$ cat config.mk
export PLATFORM = asap7
export DESIGN_NAME = sc_io_input_flat
export DESIGN_NICKNAME = d
export VERILOG_FILES = /design/src/rtl/sc_io_input_if.sv /design/src/rtl/sc_io_input.sv /design/src/flat_wrapper.sv
export SDC_FILE = /design/constraint.sdc
export NUM_CORES = 1
export LEC_CHECK = 0
export BUFFER_PORTS_ARGS = -buffer_cell BUFx4_ASAP7_75t_R
export CAP_MARGIN = 0
export CORE_AREA = 2 2 14.4 14.6
export CORNER = TC
export CTS_CLUSTER_SIZE = 16
export DETAILED_ROUTE_END_ITERATION = 7
export DIE_AREA = 0 0 16.4 16.6
export GPL_TIMING_DRIVEN = 1
export PLACE_DENSITY = 0.89
export SYNTH_ARGS = -nofsm -noshare
export SYNTH_HDL_FRONTEND = slang
export SYNTH_SLANG_ARGS = --single-unit
$ cat constraint.sdc
# times in ps, capacitances in fF
create_clock -name clock -period 305 [get_ports clock]
set_input_delay 61 -clock clock [delete_from_list [all_inputs] [get_ports clock]]
set_output_delay 61 -clock clock [all_outputs]
set_load 3 [all_outputs]
$ cat src/rtl/sc_io_input_if.sv
// Bundle for the input-conditioning stage in front of the data-memory I/O map.
//
// Signals:
//   sw        raw slide switches (asynchronous)
//   key       raw push-buttons [3:1], active-low (asynchronous)
//   event_clr one-cycle clear strobes [3:1] from the data-memory write decode
//   sw_sync   synchronized switch levels
//   key_level debounced key state [3:1], 1 = pressed
//   key_pulse one-cycle pulse [3:1] per accepted press
//   key_event sticky "pressed since last clear" flags [3:1]
//   io_status packed 32-bit read word
//
// Modports:
//   master  board/memory side: drives the raw inputs and strobes
//   slave   the conditioning stage itself
interface sc_io_input_if;
  logic [9:0]  sw;
  logic [3:1]  key;
  logic [3:1]  event_clr;
  logic [9:0]  sw_sync;
  logic [3:1]  key_level;
  logic [3:1]  key_pulse;
  logic [3:1]  key_event;
  logic [31:0] io_status;

  modport master (
    output sw, key, event_clr,
    input  sw_sync, key_level, key_pulse, key_event, io_status
  );

  modport slave (
    input  sw, key, event_clr,
    output sw_sync, key_level, key_pulse, key_event, io_status
  );
endinterface

$ cat src/rtl/sc_io_input.sv
// sc_io_input: synchronizes board switches and keys, debounces the keys and
// produces clean levels, press pulses, sticky press-event flags and a packed
// status word for the memory-mapped read path.
//
// Ports:
//   clock  system clock, rising edge
//   reset  synchronous, active-high
//   io     sc_io_input_if.slave (sw, key, event_clr in; sw_sync, key_level,
//          key_pulse, key_event, io_status out)
//
// Parameters:
//   DEBOUNCE_CYCLES  stable synchronized samples needed to accept a key change
//   CNT_W            debounce counter width, must hold DEBOUNCE_CYCLES
//
// Optional feature: define IO_KEY_COUNT_EN to add an 8-bit wrapping press
// counter per key; keys 1 and 2 appear in io_status[31:16], key 3's count is
// reachable only hierarchically as g_key[3].press_count.
module sc_io_input #(
  parameter int unsigned DEBOUNCE_CYCLES = 50000,
  parameter int unsigned CNT_W           = 20
) (
  input  logic         clock,
  input  logic         reset,
  sc_io_input_if.slave io
);

  typedef enum logic [1:0] {REL, PCHK, PRS, RCHK} db_state_t;

  localparam logic [CNT_W-1:0] CNT_LIMIT = CNT_W'(DEBOUNCE_CYCLES);
  localparam logic [CNT_W-1:0] CNT_ONE   = CNT_W'(1);

  logic [9:0]  sw_meta;
  logic [9:0]  sw_sync_q;
  logic [3:1]  key_meta;
  logic [3:1]  key_sync;
  logic [3:1]  pressed;
  logic [3:1]  level_vec;
  logic [3:1]  pulse_vec;
  logic [3:1]  event_q;
  logic [15:0] status_hi;
  logic [31:0] status_q;

  // Two-flop synchronizers. Key flops idle at 1 (released) so a reset never
  // looks like a press.
  always_ff @(posedge clock) begin
    if (reset) begin
      sw_meta   <= '0;
      sw_sync_q <= '0;
      key_meta  <= '1;
      key_sync  <= '1;
    end else begin
      sw_meta   <= io.sw;
      sw_sync_q <= sw_meta;
      key_meta  <= io.key;
      key_sync  <= key_meta;
    end
  end

  assign pressed = ~key_sync;

  for (genvar g = 1; g <= 3; g++) begin : g_key
    db_state_t        state_q, state_d;
    logic [CNT_W-1:0] cnt_q, cnt_d;
    logic             level_q, level_d;
    logic             pulse_q, pulse_d;

    always_ff @(posedge clock) begin
      if (reset) begin
        state_q <= REL;
        cnt_q   <= '0;
        level_q <= 1'b0;
        pulse_q <= 1'b0;
      end else begin
        state_q <= state_d;
        cnt_q   <= cnt_d;
        level_q <= level_d;
        pulse_q <= pulse_d;
      end
    end

    // The counter only advances while below the limit, so it can never pass
    // DEBOUNCE_CYCLES or wrap.
    always_comb begin
      state_d = state_q;
      cnt_d   = cnt_q;
      level_d = level_q;
      pulse_d = 1'b0;
      unique case (state_q)
        REL: begin
          if (pressed[g]) begin
            state_d = PCHK;
            cnt_d   = CNT_ONE;
          end
        end
        PCHK: begin
          if (pressed[g]) begin
            if (cnt_q == CNT_LIMIT) begin
              state_d = PRS;
              cnt_d   = '0;
              level_d = 1'b1;
              pulse_d = 1'b1;
            end else begin
              cnt_d = cnt_q + CNT_ONE;
            end
          end else begin
            state_d = REL;
            cnt_d   = '0;
          end
        end
        PRS: begin
          if (!pressed[g]) begin
            state_d = RCHK;
            cnt_d   = CNT_ONE;
          end
        end
        RCHK: begin
          if (!pressed[g]) begin
            if (cnt_q == CNT_LIMIT) begin
              state_d = REL;
              cnt_d   = '0;
              level_d = 1'b0;
            end else begin
              cnt_d = cnt_q + CNT_ONE;
            end
          end else begin
            state_d = PRS;
            cnt_d   = '0;
          end
        end
        default: begin
          state_d = REL;
          cnt_d   = '0;
          level_d = 1'b0;
        end
      endcase
    end

`ifdef IO_KEY_COUNT_EN
    logic [7:0] press_count;

    always_ff @(posedge clock) begin
      if (reset) begin
        press_count <= '0;
      end else if (pulse_q) begin
        press_count <= press_count + 8'd1;
      end
    end
`endif

    assign level_vec[g] = level_q;
    assign pulse_vec[g] = pulse_q;
  end

  // Set has priority over clear so a press coinciding with a clear survives.
  always_ff @(posedge clock) begin
    if (reset) begin
      event_q <= '0;
    end else begin
      event_q <= (event_q & ~io.event_clr) | pulse_vec;
    end
  end

`ifdef IO_KEY_COUNT_EN
  assign status_hi = {g_key[2].press_count, g_key[1].press_count};
`else
  assign status_hi = '0;
`endif

  always_ff @(posedge clock) begin
    if (reset) begin
      status_q <= '0;
    end else begin
      status_q <= {status_hi, sw_sync_q, event_q, level_vec};
    end
  end

  assign io.sw_sync   = sw_sync_q;
  assign io.key_level = level_vec;
  assign io.key_pulse = pulse_vec;
  assign io.key_event = event_q;
  assign io.io_status = status_q;

endmodule

$ cat src/flat_wrapper.sv
// flat-port wrapper written by rule: the top's interface ports become plain ports
module sc_io_input_flat 
#(
  parameter int unsigned DEBOUNCE_CYCLES = 50000,
  parameter int unsigned CNT_W           = 20
)
  (clock, reset, io_sw, io_key, io_event_clr, io_sw_sync, io_key_level, io_key_pulse, io_key_event, io_io_status);
  sc_io_input_if io_i ();
  input  logic clock;
  input  logic reset;
  input wire logic [$bits(io_i.sw)-1:0] io_sw;
  input wire logic [$bits(io_i.key)-1:0] io_key;
  input wire logic [$bits(io_i.event_clr)-1:0] io_event_clr;
  output wire logic [$bits(io_i.sw_sync)-1:0] io_sw_sync;
  output wire logic [$bits(io_i.key_level)-1:0] io_key_level;
  output wire logic [$bits(io_i.key_pulse)-1:0] io_key_pulse;
  output wire logic [$bits(io_i.key_event)-1:0] io_key_event;
  output wire logic [$bits(io_i.io_status)-1:0] io_io_status;
  assign io_i.sw = io_sw;
  assign io_i.key = io_key;
  assign io_i.event_clr = io_event_clr;
  assign io_sw_sync = io_i.sw_sync;
  assign io_key_level = io_i.key_level;
  assign io_key_pulse = io_i.key_pulse;
  assign io_key_event = io_i.key_event;
  assign io_io_status = io_i.io_status;
  sc_io_input #(.DEBOUNCE_CYCLES(DEBOUNCE_CYCLES), .CNT_W(CNT_W)) u_core (.clock(clock), .reset(reset), .io(io_i));
endmodule
-- Yosys cells after proc, flatten, opt, wreduce, memory -nomap -nowiden
Cells that the tools add are included.
- output and inout bits: 51
- register bits after elaboration: 133
- word-level logic and storage cells: 143
- add/sub/neg operators: 3
- muxes and demuxes: 57
- bitwise operators: 10
- reductions and logical operators: 18
- equality and inequality tests: 36
- operator list (kind ; count):
    $mux 20 ; 15
    $pmux 20 s4 ; 3
    $add 20x1->20 const B ; 3
    $eq 20x16->1 const B ; 3
    $mux 2 ; 18
    $ne 2x1->1 const B ; 12
    $pmux 2 s4 ; 3
    $mux 1 ; 15
    $reduce_and 5->1 ; 3
    $eq 2x2->1 const B ; 6
    $ne 2x2->1 const B ; 6
    $reduce_and 4->1 ; 3
    $ne 3x1->1 const B ; 3
    $ne 3x3->1 const B ; 3
    $reduce_or 3->1 ; 3
    $eq 2x1->1 const B ; 3
    $logic_not 2->1 ; 3
    $not 1->1 ; 6
    $not 3->3 ; 2
    $pmux 1 s2 ; 3
    $reduce_and 2->1 ; 3
    $reduce_bool 2->1 ; 3
    $and 3x3->3 ; 1
    $or 3x3->3 ; 1

-- Depth between registers and ports, before layout
Gate-level depths: netlist of the first run.
- word-level depth: 4
- depth in mapped cells: 8
- depth with buffers taken out: 5

-- Least setup slack after synthesis of the first run
OpenSTA, ideal clock, no wires.
- path kind: register -> register
- start: register u_core.g_key[1].cnt_q[2]
- end: register u_core.g_key[1].cnt_q[19]
- buffers on the path: 2
- path slack: -17.2 ps
- arrival: 307.1 ps
- period minus slack after synthesis: 322.2 ps
- cell stages (with the launch flop): 8
- setup time: 15.1 ps
- path through: DFFHQNx1 > OR5x1 > BUFx6f > OR5x1 > BUFx3 > OR4x1 > XOR2x2 > AND2x4
- cells in the longest elaborated chain, start to end: 4
- elaborated cells between the ends (all ways): 6
- classes of those cells: add/sub (1); eq/ne (1); mux (4)
- RTL lines (element ; RTL line ; source):
    start, declared ; sc_io_input.sv:63 ; logic [CNT_W-1:0] cnt_q, cnt_d;
    start signal, assigned ; sc_io_input.sv:75 ; cnt_q <= cnt_d;
    $add 20x1->20 or $eq 20x16->1 (tied branches) ; -- ;
    $mux 20 * ; sc_io_input.sv:97, sc_io_input.sv:118 ;
    $mux 20 (on tied branches) ; sc_io_input.sv:117, sc_io_input.sv:96 ;
    $pmux 20 s4 * ; sc_io_input.sv:88 ; unique case (state_q)
Mark *: on every way between the ends. The rest lies on a longest branch, timed or not.
A chain may end at the register's enable or synchronous reset.

-- Worst setup path in the final report of the first run
- start: register u_core.g_key[2].cnt_q[3]
- end: register u_core.g_key[2].cnt_q[14]
- cells in the longest elaborated chain, start to end: 4
- elaborated cells between the ends (all ways): 6
- classes of those cells: add/sub (1); eq/ne (1); mux (4)
- RTL lines (element ; RTL line):
    start, declared ; sc_io_input.sv:63
    start signal, assigned ; sc_io_input.sv:75
    $add 20x1->20 or $eq 20x16->1 (tied branches) ; --
    $mux 20 * ; sc_io_input.sv:97, sc_io_input.sv:118
    $mux 20 (on tied branches) ; sc_io_input.sv:117, sc_io_input.sv:96
    $pmux 20 s4 * ; sc_io_input.sv:88
Marked as above.

==> metrics.log, run 1 <==
INFO  metric run_status = finished clean
INFO  metric crit_slowest_cell = DFFHQNx1_ASAP7_75t_R
INFO  metric gp_routability_congestion = 0.545
INFO  metric final-hold-violation-count = 0
INFO  metric post_layout_utilization_of_the_core = 62.7%
INFO  metric antennaDiodeCount = 0
INFO  metric synth_comb_area_leader = simple AND/OR/NAND/NOR gates
INFO  metric number_of_placement_rows = 46
INFO  metric overall_overflow_remaining_after_global_route = 0
INFO  metric worstSkewPairLatency = ~85 ps
INFO  metric yosys.area_share.simple = 29.0%
INFO  metric grt_pass1_vias = about 5,200
INFO  metric timing.critical_path.arrival = 371 ps
INFO  metric critical-path-max-stage-delay = 58 ps
INFO  metric avgViaCountPerCell = 6.87
INFO  metric cts.path.max_buffers = 2
INFO  metric worst-path-buf-inv = 1
INFO  metric layout_worst_path_cycle_share = 98.7%
INFO  metric power.density_cell_area = between 10,000 and 15,000 nW/µm²
INFO  metric die_h = between 15 and 20 µm
INFO  metric detail-route-antenna-nets = 0
INFO  metric htree_num_levels = 4
INFO  metric cp_data_required_time = 375 ps
INFO  metric wl = about 1500 µm
INFO  metric first_iter_violations = about 140
INFO  metric synth_area_leader_cell = DFFHQNx1_ASAP7_75t_R
INFO  metric dpl.cell_count = 753
INFO  metric cts_sinks = 117
INFO  metric yosys_top_cell_area_share = approximately 43%
INFO  metric yosysWarnings = 1
INFO  metric final_design_area_no_fill = 95.8 µm²
INFO  metric pin_count_of_the_biggest_net_entering_global_routing = 54
INFO  metric ir_worst_vdd = 0.00389 V
INFO  metric crit_family = simple AND/OR/NAND/NOR gates
INFO  metric syn_area = just under 80 µm²
INFO  metric cts.reportedPaths.clkPinSlew = 15 ps
INFO  metric synth_fa_ha_area_share = 0%
INFO  metric synth.top_cells.by_area = DFFHQNx1_ASAP7_75t_R (43%), NOR2x1_ASAP7_75t_R (5.4%), BUFx2_ASAP7_75t_R (4.3%)
INFO  metric timing.hold.worst.class = input pin to flop
INFO  metric timing.slew.headroom = 56.1%
INFO  metric placedInstanceArea = 87.9 µm²
INFO  metric port_buffers = 52
INFO  metric library_cells_used_by_synthesis = 34
INFO  metric startpoint_type = flop
INFO  metric dieWidth = between 15 and 20 µm
INFO  metric synth_compound_gate_area_share = 15.4%
INFO  metric floorplan.core_area = ~150 µm²
INFO  metric grt_pass1_wl = 2450 µm
INFO  metric die_area = about 270 µm²
INFO  metric post_synth_xor_area_fraction = 3.24%
INFO  metric firstDrtPassIters = 4
INFO  metric timing.final.setup_violations = 0
INFO  metric sequential_cell_area = between 30 and 40 µm²
INFO  metric detail_route.wl_per_cell = about 1.9 µm
INFO  metric final_layout_size_suffix_gt1_share = 33.7%
INFO  metric synth_sequential_area_ratio = 43.0%
INFO  metric tightest_slew = 141 ps
INFO  metric period_minus_slack = 301 ps
INFO  metric post_layout_nonfiller_instances = 805
INFO  metric syn_to_final_growth = 20.9%
INFO  metric num_io_pins = between 60 and 70
INFO  metric cts_tree = done
INFO  metric crit_end_element = flop
INFO  metric num-nets-final = ~720
INFO  metric critical_path_class = flop to flop
INFO  metric critical_path.max_fanout = 7
INFO  metric post-route-drc-count = 0
INFO  metric postSynthRegisterBits = 117
INFO  metric postSynthCellCount = 603
INFO  metric multi_input_combinational_cell_area = 37.8 µm²
INFO  metric avgSynthCellArea = roughly 0.13 µm²
INFO  metric global_route.usage.total = a little under 7%
INFO  metric worst_clock_skew = ~5.4 ps
INFO  metric clk_root_buffer_cell = BUFx4_ASAP7_75t_R
INFO  metric fillCellCount = around 600
INFO  metric clock.fmax = around 3.3 GHz
INFO  metric start_util = 51.8%
INFO  metric maxCapViolCount = 0
INFO  metric critical_path.cell_chain = OR4x1, BUFx3, OR3x2, OR5x1, XNOR2x2, AND2x2
INFO  metric drv_slew = 0
INFO  metric static-leakage-power = between 90 and 100 nW
INFO  metric async_reset_ff_share = 0%
INFO  metric detailroute.via_count = between 5,000 and 6,000
INFO  metric cts_buffers = 17
INFO  metric synth-main-ff-cell = DFFHQNx1_ASAP7_75t_R
INFO  metric dp_hpwl = 1100 µm
cells by family after synthesis:
kind of cell              after synthesis
AOI/OAI and AO/OA                      96
xor gates and xnor gates               16
buffers and inverters                 129
DFF                                   117
other                                   1
and+or+nand+nor                       244
report_power, final:
group / leakage [nW] / switching, mW / internal, mW / total [mW]
logic: 60.5 / 0.0377 / 0.0303 / 0.0680
clock network: 8.35 / 0.225 / 0.333 / 0.558
registers: 25.8 / 0.00548 / 0.463 / 0.469
cell usage after synthesis (3+ instances only):
cell,n
XNOR2x2_ASAP7_75t_R,3
INVx1_ASAP7_75t_R,78
OR3x1_ASAP7_75t_R,39
AOI211x1_ASAP7_75t_R,3
OR4x1_ASAP7_75t_R,30
AOI21x1_ASAP7_75t_R,13
BUFx6f_ASAP7_75t_R,3
OAI21x1_ASAP7_75t_R,26
NAND2x1_ASAP7_75t_R,24
BUFx2_ASAP7_75t_R,47
NOR3x1_ASAP7_75t_R,3
OA31x2_ASAP7_75t_R,8
AND5x1_ASAP7_75t_R,9
DFFHQNx1_ASAP7_75t_R,117
AND2x2_ASAP7_75t_R,27
OA211x2_ASAP7_75t_R,9
AND4x1_ASAP7_75t_R,12
OR2x2_ASAP7_75t_R,14
OR5x1_ASAP7_75t_R,15
OA21x2_ASAP7_75t_R,13
XOR2x2_ASAP7_75t_R,13
AND3x1_ASAP7_75t_R,20
AO21x1_ASAP7_75t_R,14
NOR2x1_ASAP7_75t_R,49
AO31x2_ASAP7_75t_R,3
through the flow:
step	setup TNS (ps)	hold slack (ps)	setup slack [ps]	power, mW
CTS	0	2.79	3.82	1.09
global route	-0.208	0.117	-0.208	1.12
finish	0	3.76	4.11	1.09
floorplan	-11.4	45.7	-7.71	0.535
global placement	0	45.9	1.17	0.546
detailed placement	-8.47	46.0	-2.27	0.547
routing by layer:
layer	up-vias	track usage, %	wire, µm
M1	2215	-	-
M2	2944	14.7	566
M3	304	13.6	774
M4	68	2.30	145
M5	0	1.99	47
M6	0	0	0
M7	-	0	0
sequential cells by signal, summed over array words and instances (netlist names):
register / cells
u_core.g_key.pulse_q: 3
u_core.key_meta: 3
u_core.key_sync: 3
u_core.io.key_event: 3
u_core.sw_meta: 10
u_core.io.io_status: 16
u_core.g_key.state_q: 6
u_core.g_key.level_q: 3
u_core.g_key.cnt_q: 60
u_core.io.sw_sync: 10
cells in the final DEF (no fill, tap or decap), types with 3 or more instances in the layout:
cell / n
AND4x1_ASAP7_75t_R: 12
AND2x2_ASAP7_75t_R: 27
NOR2x1_ASAP7_75t_R: 49
AND5x1_ASAP7_75t_R: 9
BUFx6f_ASAP7_75t_R: 4
OR4x1_ASAP7_75t_R: 30
OR5x1_ASAP7_75t_R: 15
OAI21x1_ASAP7_75t_R: 26
BUFx4_ASAP7_75t_R: 53
OA31x2_ASAP7_75t_R: 8
AO31x2_ASAP7_75t_R: 3
INVx1_ASAP7_75t_R: 78
NOR3x1_ASAP7_75t_R: 3
DFFHQNx1_ASAP7_75t_R: 117
AOI211x1_ASAP7_75t_R: 3
BUFx2_ASAP7_75t_R: 8
AND3x1_ASAP7_75t_R: 20
BUFx3_ASAP7_75t_R: 50
AOI21x1_ASAP7_75t_R: 13
TIELOx1_ASAP7_75t_R: 16
OR2x2_ASAP7_75t_R: 14
OR3x1_ASAP7_75t_R: 38
BUFx10_ASAP7_75t_R: 17
XNOR2x2_ASAP7_75t_R: 3
CKINVDCx5p33_ASAP7_75t_R: 3
OA211x2_ASAP7_75t_R: 9
XOR2x2_ASAP7_75t_R: 13
NAND2x1_ASAP7_75t_R: 24
OA21x2_ASAP7_75t_R: 13
AO21x1_ASAP7_75t_R: 14
INVx6_ASAP7_75t_R: 4
INVx5_ASAP7_75t_R: 3
path summary, 6_finish.rpt:
check,startpoint,depth (start not counted),end,slack [ps]
worst max register to register,u_core.g_key[2].cnt_q[3],6,u_core.g_key[2].cnt_q[14],4
worst max-delay path,u_core.g_key[2].cnt_q[3],6,u_core.g_key[2].cnt_q[14],4
worst min-delay path,reset,2,u_core.g_key[3].cnt_q[0],4
worst min register to register,u_core.key_meta[1],1,u_core.key_sync[1],43
final cells by class:
cell class	instances	area share, %
Multi-Input combinational cell	356	39.4
Sequential cell	117	35.6
Timing Repair Buffer	114	11.3
Clock buffer	20	4.64
Inverter	78	3.56
Tap cell	92	2.80
Clock inverter	12	1.96
Tie cell	16	0.730
repair_timing:
action | CTS | global route
hold buffers | 0 | 8
resized for setup | 0 | 1
pin swaps | 1 | 0
endpoints found under the hold margin | 0 | 8
setup endpoints to repair | 5 | 2
setup buffers | 4 | 8
No activity file was read; power rests on OpenSTA's default activity.
==> run 2: changes to the inputs <==
--- a/config.mk
+++ b/config.mk
@@ -9,11 +9,13 @@
 export CAP_MARGIN = 0
 export CORE_AREA = 2 2 14.4 14.6
 export CORNER = TC
+export CTS_BUF_LIST = BUFx8_ASAP7_75t_R BUFx16f_ASAP7_75t_R
 export CTS_CLUSTER_SIZE = 16
 export DETAILED_ROUTE_END_ITERATION = 7
 export DIE_AREA = 0 0 16.4 16.6
 export GPL_TIMING_DRIVEN = 1
 export PLACE_DENSITY = 0.89
+export SLEW_MARGIN = 20
 export SYNTH_ARGS = -nofsm -noshare
 export SYNTH_HDL_FRONTEND = slang
 export SYNTH_SLANG_ARGS = --single-unit
==> metrics.log, run 2 (same netlist as run 1, synthesis figures left out) <==
INFO  metric worst-path-buf-inv = 2
INFO  metric run_status = finished clean
INFO  metric dp_hpwl = 1100 µm
INFO  metric placedInstanceArea = 87.9 µm²
INFO  metric layout_worst_path_cycle_share = 97.4%
INFO  metric rsz0062_at_grt = false
INFO  metric critical-path-max-stage-delay = 58 ps
INFO  metric die_h = 16.6 µm
INFO  metric cp_data_required_time = around 370 ps
INFO  metric pin_count_of_the_biggest_net_entering_global_routing = 54
INFO  metric grt_pass1_wl = between 2000 and 2500 µm
INFO  metric gp_routability_congestion = between 0.5 and 0.6
INFO  metric crit-reg2reg-launch = u_core.g_key[2].cnt_q[3]
INFO  metric power.density_cell_area = between 10,000 and 15,000 nW/µm²
INFO  metric final_sum_of_negative_setup_slack = 0 ps
INFO  metric worst_path_setup_slack_after_routing = 7.87 ps
INFO  metric grt_pass1_vias = 5,169
INFO  metric cts_sinks = 117
INFO  metric startpoint_type = flop
INFO  metric post_layout_nonfiller_instances = 795
INFO  metric htree_num_levels = 4
INFO  metric detailroute.via_count = around 5,500
INFO  metric critical_path.cell_chain = OR4x1, BUFx3, OR4x1, BUFx3, OR3x1, XOR2x2, AND2x2
INFO  metric worst_clock_skew = 7.78 ps
INFO  metric maxCapViolCount = 0
INFO  metric final_design_area_no_fill = between 90 and 100 µm²
INFO  metric final-hold-violation-count = 0
INFO  metric groute.layer.m3.usage = 13.7%
INFO  metric ir_worst_vdd = about 0.0044 V
INFO  metric rr_worst_depth = 7
INFO  metric detail-route-antenna-nets = 0
INFO  metric post_layout_utilization_of_the_core = ~63%
INFO  metric min_delay_worst_endpoint = u_core.g_key[3].cnt_q[0]
INFO  metric global_route.usage.total = 6.86%
INFO  metric timing.reg2reg.setup_slack = 8 ps
INFO  metric crit_family = simple AND/OR/NAND/NOR gates
INFO  metric hold_path_startpoint = reset
INFO  metric num_io_pins = 69
INFO  metric start_util = 51.8%
INFO  metric largest_reg_flops = 60
INFO  metric path_depth = 7
INFO  metric firstDrtPassIters = 4
INFO  metric crit_slowest_cell = DFFHQNx1_ASAP7_75t_R
INFO  metric critical_path_class = flop to flop
INFO  metric detailedPlace.worstSlack = -2.27 ps
INFO  metric antennaDiodeCount = 0
INFO  metric final_cell_mix = DFFHQNx1_ASAP7_75t_R (117), INVx1_ASAP7_75t_R (78), BUFx4_ASAP7_75t_R (52), NOR2x1_ASAP7_75t_R (49), BUFx3_ASAP7_75t_R (47)
INFO  metric critical_path.max_fanout = 5
INFO  metric fillCellCount = 590
INFO  metric mostFrequentLayoutCell = DFFHQNx1_ASAP7_75t_R
INFO  metric use_m2 = 14.9%
INFO  metric floorplan.core_area = 153 µm²
INFO  metric syn_to_final_growth = 22.0%
INFO  metric static-leakage-power = 96.5 nW
INFO  metric dpl.cell_count = 753
INFO  metric drv_slew = 0
INFO  metric timing.critical_path.arrival = 358 ps
INFO  metric cts.reportedPaths.clkPinSlew = 12 ps
INFO  metric clk_root_buffer_cell = BUFx8_ASAP7_75t_R
INFO  metric cts_buffers = 17
INFO  metric die_area = 272 µm²
INFO  metric num-nets-final = 708
INFO  metric avgViaCountPerCell = 6.89
INFO  metric worst_hold_path.num_cells = 2
INFO  metric wl = 1510 µm
INFO  metric number_of_placement_rows = 46
INFO  metric clock.fmax = 3.37 GHz
INFO  metric crit_end_element = flop
INFO  metric detail_route.wl_per_cell = between 1.5 and 2 µm
INFO  metric tightest_slew = 142 ps
INFO  metric critical_path.reg2reg.endpoint = u_core.g_key[2].cnt_q[16]
INFO  metric timing.final.setup_violations = 0
INFO  metric global_route.usage.m4 = under 10%
INFO  metric port_buffers = 52
INFO  metric max_flop_register = u_core.g_key.cnt_q
INFO  metric global_route.peak_usage_layer = M2
INFO  metric dieWidth = about 16 µm
INFO  metric overall_overflow_remaining_after_global_route = 0
INFO  metric post-route-drc-count = 0
INFO  metric timing.slew.headroom = 55.6%
INFO  metric period_minus_slack = 297 ps
INFO  metric cts_tree = done
INFO  metric final_layout_size_suffix_gt1_share = roughly 33%
INFO  metric first_iter_violations = 147
INFO  metric cts.path.max_buffers = 2
INFO  metric worstSkewPairLatency = 79 ps
INFO  metric timing.hold.worst.class = input pin to flop
-- run 2: cell types whose count changed in the layout (fill, tap and decap cells not counted) --
cell / delta
BUFx2_ASAP7_75t_R: -8
BUFx16f_ASAP7_75t_R: +18
BUFx3_ASAP7_75t_R: -3
BUFx6f_ASAP7_75t_R: +1
BUFx8_ASAP7_75t_R: +1
BUFx10_ASAP7_75t_R: -17
BUFx24_ASAP7_75t_R: -2
INVx2_ASAP7_75t_R: +1
BUFx4_ASAP7_75t_R: -1
-- run 2: metrics by stage --
stage               power, mW  hold WS, ps
finish                   1.23         10.2
floorplan               0.535         45.7
detailed placement      0.547         46.0
global route             1.25         6.42
CTS                      1.23         9.49
global placement        0.546         45.9
-- run 2: timing repair --
| item | in CTS | in global routing |
|---|---|---|
| setup buffers | 4 | 6 |
| pin swaps | 1 | 1 |
| hold buffers | 0 | 0 |
| resized for setup | 0 | 1 |
| endpoints found under the setup margin | 5 | 2 |
| hold endpoints to repair | 0 | 0 |
-- run 2: worst max-delay path by stage --
stage,startpoint,end,slack (ps)
2_1_floorplan,u_core.g_key[1].cnt_q[1],u_core.g_key[1].cnt_q[19],-8
3_3_place_gp,u_core.g_key[2].cnt_q[2],u_core.g_key[2].cnt_q[14],1
3_5_place_dp,u_core.g_key[3].cnt_q[8],u_core.g_key[3].cnt_q[15],-2
4_1_cts,u_core.g_key[2].cnt_q[3],u_core.g_key[2].cnt_q[14],4
5_1_grt,u_core.g_key[2].cnt_q[3],u_core.g_key[2].cnt_q[16],1
6_report,u_core.g_key[2].cnt_q[3],u_core.g_key[2].cnt_q[16],8
-- run 2: metal layers --
| metal | wire length, µm | share of wire (%) | vias to the layer above |
|---|---|---|---|
| M4 | 141 | 9.4 | 65 |
| M3 | 750 | 50 | 310 |
| M2 | 562 | 37 | 2907 |
| M5 | 54 | 3.6 | 0 |
| M6 | 0 | 0 | 0 |
| M1 | - | - | 2195 |
| M7 | 0 | 0 | - |
-- run 2: where the power goes --
group          internal (mW)  leakage [nW]  switching [mW]
Combinational         0.0293          59.6          0.0371
Clock                  0.439          11.1           0.254
Sequential             0.465          25.8         0.00543
-- run 2: area by class of cell --
cell class,count,area [µm²],share of cell area (%)
multi-input cells,356,37.8,39.0
clock inverters,13,1.94,2.01
well taps,92,2.68,2.77
tie cells,16,0.700,0.724
inverters,78,3.41,3.53
flip-flops and latches,117,34.1,35.3
repair buffers,104,10.1,10.5
clock buffers,19,5.95,6.15
==> run 3: changes to the inputs <==
--- a/config.mk
+++ b/config.mk
@@ -7,14 +7,14 @@
 export LEC_CHECK = 0
 export BUFFER_PORTS_ARGS = -buffer_cell BUFx4_ASAP7_75t_R
 export CAP_MARGIN = 0
-export CORE_AREA = 2 2 14.4 14.6
+export CORE_AREA = 2 2 15.4 15.6
 export CORNER = TC
 export CTS_BUF_LIST = BUFx8_ASAP7_75t_R BUFx16f_ASAP7_75t_R
 export CTS_CLUSTER_SIZE = 16
 export DETAILED_ROUTE_END_ITERATION = 7
-export DIE_AREA = 0 0 16.4 16.6
+export DIE_AREA = 0 0 17.4 17.6
 export GPL_TIMING_DRIVEN = 1
-export PLACE_DENSITY = 0.89
+export PLACE_DENSITY_LB_ADDON = 0.3
 export SLEW_MARGIN = 20
 export SYNTH_ARGS = -nofsm -noshare
 export SYNTH_HDL_FRONTEND = slang
==> metrics.log, run 3 (same netlist as run 1, synthesis figures left out) <==
INFO  metric timing.reg2reg.setup_slack = 16 ps
INFO  metric critical_path.cell_chain = OR5x1, AO21x1, OR4x1, XOR2x2, AND2x2
INFO  metric global_route.usage.total = between 5 and 6%
INFO  metric crit_slowest_cell = OR4x1_ASAP7_75t_R
INFO  metric post_cts.resized_instances = 0
INFO  metric avgViaCountPerCell = about 6.6
INFO  metric p_comb_share = 5.4%
INFO  metric grt_pass1_vias = 4,995
INFO  metric die_area = 306 µm²
INFO  metric max_flop_register = u_core.g_key.cnt_q
INFO  metric power.density_cell_area = 12,700 nW/µm²
INFO  metric final_sum_of_negative_setup_slack = 0 ps
INFO  metric num-nets-final = 706
INFO  metric p_sw_share = 24.2%
INFO  metric cp_data_required_time = 368 ps
INFO  metric post_layout_utilization_of_the_core = 54.8%
INFO  metric timing.final.setup_violations = 0
INFO  metric worst_clock_skew = 6.05 ps
INFO  metric cts.reportedPaths.clkPinSlew = ~12 ps
INFO  metric detailroute.via_count = 5,250
INFO  metric floorplan.core_area = around 180 µm²
INFO  metric dpl.cell_count = 764
INFO  metric run_status = finished clean
INFO  metric firstDrtPassIters = 4
INFO  metric clock.fmax = 3.47 GHz
INFO  metric detail_route.wl_per_cell = around 1.8 µm
INFO  metric min_delay_worst_endpoint = u_core.sw_meta[4]
INFO  metric critical_path.max_fanout = 9
INFO  metric critical-path-max-stage-delay = about 62 ps
INFO  metric die_h = roughly 18 µm
INFO  metric num_io_pins = 69
INFO  metric first_iter_violations = 91
INFO  metric ir_worst_vdd = 0.00398 V
INFO  metric cts_sinks = 117
INFO  metric clockPowerShare = 56.4%
INFO  metric routedLengthm2 = 610 µm
INFO  metric static-leakage-power = 95.7 nW
INFO  metric register_share_of_total_power = 38.2%
INFO  metric dr_wl_m3 = 674 µm
INFO  metric m4RoutedLength = roughly 110 µm
INFO  metric crit-reg2reg-launch = u_core.g_key[3].cnt_q[4]
INFO  metric overall_overflow_remaining_after_global_route = 0
INFO  metric power.switching = 0.298 mW
INFO  metric crit_family = simple AND/OR/NAND/NOR gates
INFO  metric final_design_area_no_fill = 96.6 µm²
INFO  metric timing.slew.headroom = 72.4%
INFO  metric wl = ~1400 µm
INFO  metric antennaDiodeCount = 0
INFO  metric p_int = a little over 0.9 mW
INFO  metric critical_path.reg2reg.endpoint = u_core.g_key[3].cnt_q[8]
INFO  metric cts.path.max_buffers = 2
INFO  metric final_layout_size_suffix_gt1_share = 32.4%
INFO  metric rr_worst_depth = 5
INFO  metric cts_post_setup_buffers_inserted = 3
INFO  metric syn_to_final_growth = 21.9%
INFO  metric crit_end_element = flop
INFO  metric layout_worst_path_cycle_share = between 90% and 100%
INFO  metric dp_hpwl = 1060 µm
INFO  metric drv_slew = 0
INFO  metric post_layout_nonfiller_instances = 799
INFO  metric cts_tree = done
INFO  metric critical_path_class = flop to flop
INFO  metric hold_path_startpoint = io_sw[4]
INFO  metric port_buffers = 52
INFO  metric worst_hold_path.num_cells = 2
INFO  metric placedInstanceArea = a little under 90 µm²
INFO  metric timing.hold.worst.class = input pin to flop
INFO  metric grt_pass1_wl = roughly 2400 µm
INFO  metric cts_buffers = 17
INFO  metric startpoint_type = flop
INFO  metric gp_routability_congestion = 0.536
INFO  metric worst-path-buf-inv = 0
INFO  metric pin_count_of_the_biggest_net_entering_global_routing = 31
INFO  metric tightest_slew = between 80 and 90 ps
INFO  metric mostFrequentLayoutCell = DFFHQNx1_ASAP7_75t_R
INFO  metric rsz0062_at_grt = false
INFO  metric final_cell_mix = DFFHQNx1_ASAP7_75t_R (117), INVx1_ASAP7_75t_R (78), BUFx4_ASAP7_75t_R (52), NOR2x1_ASAP7_75t_R (49), BUFx3_ASAP7_75t_R (46)
INFO  metric start_util = approximately 45%
INFO  metric post-route-drc-count = 0
INFO  metric htree_num_levels = 4
INFO  metric worstSkewPairLatency = 78 ps
INFO  metric clk_root_buffer_cell = BUFx8_ASAP7_75t_R
INFO  metric dieWidth = 17.4 µm
INFO  metric number_of_placement_rows = 49
INFO  metric cts_hold_repair.buffers = 0
INFO  metric timing.critical_path.arrival = approximately 350 ps
INFO  metric largest_reg_flops = 60
INFO  metric period_minus_slack = ~290 ps
INFO  metric final-hold-violation-count = 0
INFO  metric detail-route-antenna-nets = 0
INFO  metric maxCapViolCount = 0
[run 3: cell types whose count changed in the layout (fill, tap and decap cells not counted)]
cell / previous run / this run
INVx3_ASAP7_75t_R: 2 / 0
BUFx3_ASAP7_75t_R: 47 / 46
INVx5_ASAP7_75t_R: 3 / 5
OR3x2_ASAP7_75t_R: 1 / 0
BUFx6f_ASAP7_75t_R: 5 / 4
INVx6_ASAP7_75t_R: 4 / 3
OR3x1_ASAP7_75t_R: 38 / 39
INVx2_ASAP7_75t_R: 1 / 2
[run 3: worst max path at each step]
stage / start / end / cells after the start
2_1_floorplan: u_core.g_key[1].cnt_q[1] / u_core.g_key[1].cnt_q[19] / 8
3_3_place_gp: u_core.g_key[3].cnt_q[8] / u_core.g_key[3].cnt_q[17] / 5
3_5_place_dp: u_core.g_key[3].cnt_q[8] / u_core.g_key[3].cnt_q[16] / 5
4_1_cts: u_core.g_key[3].cnt_q[4] / u_core.g_key[3].cnt_q[8] / 5
5_1_grt: u_core.g_key[2].cnt_q[4] / u_core.g_key[2].cnt_q[18] / 5
6_report: u_core.g_key[3].cnt_q[4] / u_core.g_key[3].cnt_q[8] / 5
[run 3: routing by layer]
layer	global-route usage [%]	part of all wire (%)
M5	1.83	2.9
M2	13.7	43
M4	1.93	7.3
M6	0	0
M3	11.1	47
M7	0	0
[run 3: final cells by class]
cell class              instances  area, µm²
flip-flops and latches        117       34.1
fillers                       846       79.8
inverters                      78       3.41
well taps                      98       2.86
repair buffers                102       9.91
clock buffers                  19       5.95
multi-input cells             356       37.7
clock inverters                13       1.94
tie cells                      16      0.700
[run 3: power by group through the flow]
stage | logic (mW) | clock network, mW | registers (mW)
after floorplan | 0.0530 | 0 | 0.482
after global placement | 0.0646 | 0 | 0.482
after detailed placement | 0.0653 | 0 | 0.482
after CTS | 0.0671 | 0.701 | 0.470
after global routing | 0.0704 | 0.719 | 0.470
final | 0.0669 | 0.695 | 0.470
[run 3: stage by stage]
| stage | setup WS (ps) | power, mW | hold WS (ps) |
|---|---|---|---|
| 5_1_grt | 9.53 | 1.26 | 7.10 |
| 3_3_place_gp | 1.98 | 0.547 | 46.3 |
| 3_5_place_dp | -1.99 | 0.547 | 46.2 |
| 2_1_floorplan | -7.71 | 0.535 | 45.7 |
| 6_report | 16.4 | 1.23 | 10.9 |
| 4_1_cts | 17.3 | 1.24 | 9.55 |
